### config.mk
export PLATFORM = ihp-sg13g2
export DESIGN_NAME = keypad_scan_encoder
export DESIGN_NICKNAME = d
export VERILOG_FILES = /design/src/rtl/keypad_scan_encoder.sv
export SDC_FILE = /design/constraint.sdc
export NUM_CORES = 1
export LEC_CHECK = 0
export BUFFER_PORTS_ARGS = -buffer_cell sg13g2_buf_2
export CAP_MARGIN = 20
export CORE_MARGIN = 20
export CORE_UTILIZATION = 53
export CTS_CLUSTER_SIZE = 5
export DETAILED_ROUTE_END_ITERATION = 6
export GPL_ROUTABILITY_DRIVEN = 0
export PLACE_DENSITY = 0.76
export SLEW_MARGIN = 5
export SYNTH_ARGS = -nofsm -noshare
export SYNTH_HDL_FRONTEND = slang
export SYNTH_SLANG_ARGS = --single-unit
### constraint.sdc
create_clock -name clk -period 1.6 [get_ports clk]
set_input_delay 0.16 -clock clk [delete_from_list [all_inputs] [get_ports clk]]
set_output_delay 0.16 -clock clk [all_outputs]
set_load 0.01 [all_outputs]
### src/rtl/keypad_scan_encoder.sv
// keypad_scan_encoder
// -------------------
// Scans a 4x4 active-low matrix keypad one row per scan strobe, debounces
// whole frames, and offers one encoded key to a consumer.
//
// Handshake: key_valid/pressed_index are raised together and held stable
// until a clk edge sees key_valid && key_ready (the transfer). key_ready
// while key_valid is low has no effect. Dropping en or asserting rst
// withdraws a pending offer without a transfer.
//
// Optional build macro: KB_AUTO_REPEAT_EN. When defined, a key that stays
// pressed after delivery is re-offered every REPEAT_FRAMES frames.
//
// Ports
//   clk            system clock (only clock)
//   rst            synchronous, active-high reset
//   scan_clk       slow scan strobe, synchronized; its rising edge = scan_step
//   en             scan enable; low forces IDLE and drops any pending offer
//   keyboard_row   row drive, active-low one-hot (1111 when idle)
//   keyboard_col   column sense, active-low, synchronized
//   pressed_index  encoded key {row[1:0], col[1:0]}
//   key_valid      offer valid
//   key_ready      consumer ready
//   dbg_state      current FSM state (IDLE=0, SCAN=1, OFFER=2, HOLD=3)
//
// Parameters
//   DEBOUNCE_FRAMES  identical frames to accept a press or release (1..15)
//   REPEAT_FRAMES    frames between auto-repeat offers (macro build only)
//
// Timing note: columns pass through a 2-flop synchronizer, so the scan
// strobe period must leave at least 3 clk cycles between a row change and
// the next scan_step for the sample to reflect the new row.

module keypad_scan_encoder #(
  parameter int DEBOUNCE_FRAMES = 3,
  parameter int REPEAT_FRAMES   = 16
) (
  input  logic       clk,
  input  logic       rst,
  input  logic       scan_clk,
  input  logic       en,
  output logic [3:0] keyboard_row,
  input  logic [3:0] keyboard_col,
  output logic [3:0] pressed_index,
  output logic       key_valid,
  input  logic       key_ready,
  output logic [1:0] dbg_state
);

  // Counter wide enough for both the debounce limit (<=15) and the repeat
  // interval, so both counters share one width.
  localparam int REP_W = $clog2(REPEAT_FRAMES + 1);
  localparam int CNT_W = (REP_W > 4) ? REP_W : 4;
  localparam logic [CNT_W-1:0] DB_LAST = CNT_W'(DEBOUNCE_FRAMES);
  localparam logic [CNT_W-1:0] CNT_ONE = CNT_W'(1);
`ifdef KB_AUTO_REPEAT_EN
  localparam logic [CNT_W-1:0] RP_LAST = CNT_W'(REPEAT_FRAMES);
`endif

  typedef enum logic [1:0] {
    ST_IDLE  = 2'd0,
    ST_SCAN  = 2'd1,
    ST_OFFER = 2'd2,
    ST_HOLD  = 2'd3
  } state_t;

  // Synchronizers and strobe edge detect
  logic       r_scan_meta, r_scan_sync, r_scan_prev;
  logic [3:0] r_col_meta, r_col_sync;

  // State
  state_t           r_state, w_state_nxt;
  logic [1:0]       r_row, w_row_nxt;
  logic [1:0]       r_acc, w_acc_nxt;         // keys seen this frame: 0, 1, 2=many
  logic [3:0]       r_acc_key, w_acc_key_nxt; // first key seen this frame
  logic [CNT_W-1:0] r_cnt, w_cnt_nxt;
  logic [3:0]       r_cand, w_cand_nxt;       // key being debounced in SCAN
  logic [3:0]       r_index, w_index_nxt;
  logic             r_valid, w_valid_nxt;
`ifdef KB_AUTO_REPEAT_EN
  logic [CNT_W-1:0] r_rep, w_rep_nxt;
  logic [CNT_W-1:0] w_rep_inc;
`endif

  // Combinational helpers
  logic             w_scan_step;
  logic [3:0]       w_col_low;
  logic             w_row_single;
  logic [1:0]       w_col_enc;
  logic [1:0]       w_acc_sum;
  logic [3:0]       w_acc_key_sum;
  logic             w_frame_end;
  logic             w_frame_none;
  logic             w_frame_single;
  logic             w_xfer;
  logic [CNT_W-1:0] w_cnt_inc;
  logic [CNT_W-1:0] w_run;

  assign w_scan_step    = r_scan_sync & ~r_scan_prev;
  assign w_col_low      = ~r_col_sync;
  assign w_frame_end    = w_scan_step && (r_row == 2'd3) && (r_state != ST_IDLE);
  assign w_frame_none   = (w_acc_sum == 2'd0);
  assign w_frame_single = (w_acc_sum == 2'd1);
  assign w_xfer         = r_valid && key_ready;
  assign w_cnt_inc      = r_cnt + CNT_ONE;
`ifdef KB_AUTO_REPEAT_EN
  assign w_rep_inc      = r_rep + CNT_ONE;
`endif

  // One-hot detect and encode of the columns pulled low in the current row.
  always_comb begin
    w_row_single = 1'b0;
    w_col_enc    = 2'd0;
    case (w_col_low)
      4'b0001: begin w_row_single = 1'b1; w_col_enc = 2'd0; end
      4'b0010: begin w_row_single = 1'b1; w_col_enc = 2'd1; end
      4'b0100: begin w_row_single = 1'b1; w_col_enc = 2'd2; end
      4'b1000: begin w_row_single = 1'b1; w_col_enc = 2'd3; end
      default: begin w_row_single = 1'b0; w_col_enc = 2'd0; end
    endcase
  end

  // Frame accumulator including the row being sampled now; at row 3 this
  // is the complete frame result.
  always_comb begin
    w_acc_sum     = r_acc;
    w_acc_key_sum = r_acc_key;
    if (w_col_low != 4'b0000) begin
      if (w_row_single && (r_acc == 2'd0)) begin
        w_acc_sum     = 2'd1;
        w_acc_key_sum = {r_row, w_col_enc};
      end else begin
        w_acc_sum = 2'd2;
      end
    end
  end

  // Next-state and datapath
  always_comb begin
    w_state_nxt   = r_state;
    w_row_nxt     = r_row;
    w_acc_nxt     = r_acc;
    w_acc_key_nxt = r_acc_key;
    w_cnt_nxt     = r_cnt;
    w_cand_nxt    = r_cand;
    w_index_nxt   = r_index;
    w_valid_nxt   = r_valid;
    w_run         = CNT_ONE;
`ifdef KB_AUTO_REPEAT_EN
    w_rep_nxt     = r_rep;
`endif

    if (!en) begin
      w_state_nxt   = ST_IDLE;
      w_row_nxt     = 2'd0;
      w_acc_nxt     = 2'd0;
      w_acc_key_nxt = 4'd0;
      w_cnt_nxt     = '0;
      w_cand_nxt    = 4'd0;
      w_valid_nxt   = 1'b0;
`ifdef KB_AUTO_REPEAT_EN
      w_rep_nxt     = '0;
`endif
    end else begin
      // Row scanning runs in every active state, including OFFER.
      if ((r_state != ST_IDLE) && w_scan_step) begin
        w_row_nxt = r_row + 2'd1;
        if (w_frame_end) begin
          w_acc_nxt     = 2'd0;
          w_acc_key_nxt = 4'd0;
        end else begin
          w_acc_nxt     = w_acc_sum;
          w_acc_key_nxt = w_acc_key_sum;
        end
      end

      case (r_state)
        ST_IDLE: begin
          w_state_nxt = ST_SCAN;
        end

        ST_SCAN: begin
          if (w_frame_end) begin
            if (w_frame_single) begin
              // Same key as last frame extends the run, otherwise restart at 1.
              if ((r_cnt != '0) && (w_acc_key_sum == r_cand)) w_run = w_cnt_inc;
              else                                            w_run = CNT_ONE;
              w_cand_nxt = w_acc_key_sum;
              if (w_run == DB_LAST) begin
                w_index_nxt = w_acc_key_sum;
                w_valid_nxt = 1'b1;
                w_state_nxt = ST_OFFER;
                w_cnt_nxt   = '0;
              end else begin
                w_cnt_nxt = w_run;
              end
            end else begin
              w_cnt_nxt = '0;
            end
          end
        end

        ST_OFFER: begin
          if (w_xfer) begin
            w_valid_nxt = 1'b0;
            w_state_nxt = ST_HOLD;
            w_cnt_nxt   = '0;
`ifdef KB_AUTO_REPEAT_EN
            w_rep_nxt   = '0;
`endif
          end
        end

        ST_HOLD: begin
          if (w_frame_end) begin
            if (w_frame_none) begin
`ifdef KB_AUTO_REPEAT_EN
              w_rep_nxt = '0;
`endif
              if (w_cnt_inc == DB_LAST) begin
                w_state_nxt = ST_SCAN;
                w_cnt_nxt   = '0;
              end else begin
                w_cnt_nxt = w_cnt_inc;
              end
            end else begin
              w_cnt_nxt = '0;
`ifdef KB_AUTO_REPEAT_EN
              // Only the key that was delivered keeps the repeat timer running.
              if (w_frame_single && (w_acc_key_sum == r_index)) begin
                if (w_rep_inc == RP_LAST) begin
                  w_valid_nxt = 1'b1;
                  w_state_nxt = ST_OFFER;
                  w_rep_nxt   = '0;
                end else begin
                  w_rep_nxt = w_rep_inc;
                end
              end else begin
                w_rep_nxt = '0;
              end
`endif
            end
          end
        end

        default: begin
          w_state_nxt = ST_IDLE;
        end
      endcase
    end
  end

  always_ff @(posedge clk) begin
    if (rst) begin
      r_scan_meta <= 1'b0;
      r_scan_sync <= 1'b0;
      r_scan_prev <= 1'b0;
      r_col_meta  <= 4'b1111;
      r_col_sync  <= 4'b1111;
      r_state     <= ST_IDLE;
      r_row       <= 2'd0;
      r_acc       <= 2'd0;
      r_acc_key   <= 4'd0;
      r_cnt       <= '0;
      r_cand      <= 4'd0;
      r_index     <= 4'd0;
      r_valid     <= 1'b0;
`ifdef KB_AUTO_REPEAT_EN
      r_rep       <= '0;
`endif
    end else begin
      r_scan_meta <= scan_clk;
      r_scan_sync <= r_scan_meta;
      r_scan_prev <= r_scan_sync;
      r_col_meta  <= keyboard_col;
      r_col_sync  <= r_col_meta;
      r_state     <= w_state_nxt;
      r_row       <= w_row_nxt;
      r_acc       <= w_acc_nxt;
      r_acc_key   <= w_acc_key_nxt;
      r_cnt       <= w_cnt_nxt;
      r_cand      <= w_cand_nxt;
      r_index     <= w_index_nxt;
      r_valid     <= w_valid_nxt;
`ifdef KB_AUTO_REPEAT_EN
      r_rep       <= w_rep_nxt;
`endif
    end
  end

  assign keyboard_row  = (r_state == ST_IDLE) ? 4'b1111 : ~(4'b0001 << r_row);
  assign pressed_index = r_index;
  assign key_valid     = r_valid;
  assign dbg_state     = r_state;

endmodule

==> parameters.txt <==
Parameter                              Value

Placed design
  Number of placed instances with taps included    285
  HPWL after detailed placement    4650 um
  IO buf count    19
  Worst setup slack before clock tree synthesis    -0.0193 ns

Yosys
  Cell type contributing the most total cell area after synthesis    sg13g2_dfrbpq_1
  Mapped Cells    225
  Syn_area_per_cell    15.9 sq um
  Synth top area share    48.0%
  Proportion of synthesized chip area in sequential cells    48.0%
  Count of distinct cell types in the synthesized netlist    31
  Top cells by area, synth    sg13g2_dfrbpq_1 48%, sg13g2_a21oi_1 4.1%, sg13g2_nor2_1 4.1%
  Yosys warning count    1
  Total of flip-flops plus latches after synthesis    35
  Netlist Area Pre-Place    3570 sq um

GRT
  Initial antenna violation count    0
  Total global routing overflow    0
  Total routing resource utilization after global routing    5.95%
  Global-route wire length before repair    9680 um
  Number of global-route vias before repair    1645
  Maximum number of pins on one net before global-route repair    9

CTS
  Total clock buffers created by CTS    9
  Clock latency on the worst-skew pair    0.22 ns
  Count of H-tree levels built during CTS    3
  Number of buffers between clock root and the deepest sink    2
  Number of clock sinks    35
  Post-CTS Hold Buffers    0
  CTS clock-pin slew for the worst setup and hold paths    0.04 ns
  Buffer type at the clock tree root    sg13g2_buf_4
  TritonCTS clock tree    built

Route
  Avg Vias per Cell    5.51
  DRC Markers    0
  Total number of vias    1698
  Post-detailed-route wirelength per cell    20.7 um
  Detailed-routing iteration count for the pre-antenna-repair pass    4
  1st-iter DRT viols    96
  Post-Route WL    6370 um
  Post-route antenna net violation count    0

Floorplanning
  Die X-Extent    122 um
  Area of the placeable core    6480 sq um
  Die outline area    14900 sq um
  Initial standard-cell utilization of the core    55.1%
  Chip Height    122 um
  Num rows    21
  Total number of tap cells    0
  Ports    20

Timing
  Actual transition at the worst max-transition pin    0.301 ns
  Max-fanout violation count    0
  Skew final    0.00481 ns
  Fin. Hold Viols    0
  Aggregate negative setup slack    0 ns
  Count of pins over their slew limit    0
  Final setup violating endpoints    0
  Setup repair after global routing missed its margin    true
  Max Freq    0.638 GHz
  Min cycle time layout    1.57 ns
  Final worst setup slack    0.0332 ns
  Share of the clock period used by the worst path after layout    97.9%
  Worst max-slew margin expressed relative to the limit    88.0%

Power and ir drop
  Power per cell area    396 nW/um^2
  Total design power    1.72 mW
  Worst IR drop on VDD    6.25 mV
  Leak pwr    157 nW

Cells and area
  Commonest cells after routing, fill and taps aside    35 x sg13g2_tiehi, 30 x sg13g2_dfrbpq_1, 22 x sg13g2_buf_2
  Final Net Count    314
  Fraction of final layout cells with drive strength greater than 1    17.5%
  Ant diodes    0
  Synth-to-Final Area Change    21.4%
  Most common cell after layout, fill and taps aside    sg13g2_tiehi
  Post-route non-filler standard cell count    308

Status
  Outcome    complete, no violations

Worst hold path
  Worst min path class    in2reg

Setup path
  Endpoint arrival time on the critical path    1.67 ns
  Capturing element type of the critical path    flop
  Type of the worst setup path    reg2reg
  Crit path max fanout    7
  Data required time at the worst endpoint    1.70 ns
  Worst setup SP type    flop

Run
  Count of max-cap constraint violations    0
synth_stat cells:
cell type / count
sg13g2_nor2_1: 20
sg13g2_nand2b_1: 15
sg13g2_nor4_1: 4
sg13g2_a221oi_1: 3
sg13g2_xor2_1: 4
sg13g2_inv_1: 8
sg13g2_o21ai_1: 10
sg13g2_nand3_1: 9
sg13g2_nand3b_1: 1
sg13g2_dfrbpq_1: 35
sg13g2_buf_4: 1
sg13g2_a22oi_1: 7
sg13g2_and3_2: 1
sg13g2_or2_1: 12
sg13g2_nand2_1: 16
sg13g2_mux2_1: 7
sg13g2_nand4_1: 2
sg13g2_and2_1: 7
sg13g2_or2_2: 1
sg13g2_a21o_1: 6
sg13g2_a21oi_1: 16
sg13g2_and3_1: 3
sg13g2_buf_8: 2
sg13g2_xnor2_1: 4
sg13g2_buf_1: 5
sg13g2_nor2b_1: 14
sg13g2_nor3_2: 1
sg13g2_nor2_2: 1
sg13g2_nor3_1: 8
sg13g2_or3_1: 1
sg13g2_tiehi: 1
power by group:
| group | total (mW) | switching (mW) | internal [mW] |
|---|---|---|---|
| sequential | 1.19 | 0.00678 | 1.18 |
| clock | 0.421 | 0.205 | 0.215 |
| combinational | 0.109 | 0.0620 | 0.0471 |
| total | 1.72 | 0.274 | 1.44 |
sequential cells by signal, indices dropped and copies added, names as in the netlist:
name,count
r_acc,2
r_col_sync,4
key_valid,1
r_row,2
dbg_state,2
r_acc_key,4
pressed_index,4
r_cand,4
r_scan_prev,1
r_scan_sync,1
r_col_meta,4
r_scan_meta,1
r_cnt,5
cell families (layout without fill, tap and decap cells):
| family | count (synthesis) | in the layout | share of synthesized area, % |
|---|---|---|---|
| and+or+nand+nor | 116 | 116 | 28.9 |
| AOI/OAI and AO/OA | 42 | 42 | 12.1 |
| DFF | 35 | 35 | 48.0 |
| buffers and inverters | 16 | 65 | 3.97 |
| xor gates and xnor gates | 8 | 8 | 3.25 |
| muxes | 7 | 7 | 3.56 |
| other | 1 | 35 | 0.203 |
routing by layer:
| layer | vias up | wire length [um] | GRT usage (%) |
|---|---|---|---|
| Metal3 | 57 | 2660 | 9.21 |
| Metal1 | 923 | - | - |
| Metal5 | - | 0 | 0 |
| Metal4 | 0 | 312 | 0 |
| Metal2 | 718 | 3390 | 15.3 |
per-stage QoR:
stage,hold WS (ns),util (%),instance area (sq um)
after floorplan,0.246,-,3820
after global placement,0.250,61.8,4000
after detailed placement,0.250,61.8,4000
after CTS,0.0819,64.6,4180
after global routing,0.0770,66.9,4330
final,0.0895,66.9,4330
worst max-delay path, cell delays in order, from the launching register on:
cell and delay (ns):
sg13g2_dfrbpq_2 0.22, sg13g2_buf_8 0.09, sg13g2_xnor2_1 0.13, sg13g2_mux2_1 0.14
sg13g2_o21ai_1 0.12, sg13g2_nand2_1 0.13, sg13g2_nor4_1 0.21, sg13g2_nand3_1 0.13
sg13g2_buf_2 0.13, sg13g2_mux2_1 0.14
layout make-up:
class | count | area (sq um)
clock buffers | 9 | 131
clock inverters | 5 | 27.2
fillers | 320 | 2150
inverters | 8 | 43.5
multi-input cells | 173 | 1760
flip-flops and latches | 35 | 1720
tie cells | 35 | 254
repair buffers | 43 | 392
what timing repair did:
| action | CTS | global route |
|---|---|---|
| gates resized for setup | 2 | 21 |
| setup endpoints to repair | 8 | 12 |
| setup buffers | 2 | 7 |
| pin swaps | 3 | 11 |
path summary, 6_finish.rpt:
check	endpoint	slack [ns]	cells after the start	start
min reg2reg	r_scan_sync	0.27	1	r_scan_meta
max reg2reg	pressed_index[2]	0.03	9	r_col_sync[2]
min	r_scan_meta	0.09	2	scan_clk
max	pressed_index[2]	0.03	9	r_col_sync[2]
Power figures use the tool's default switching activity.
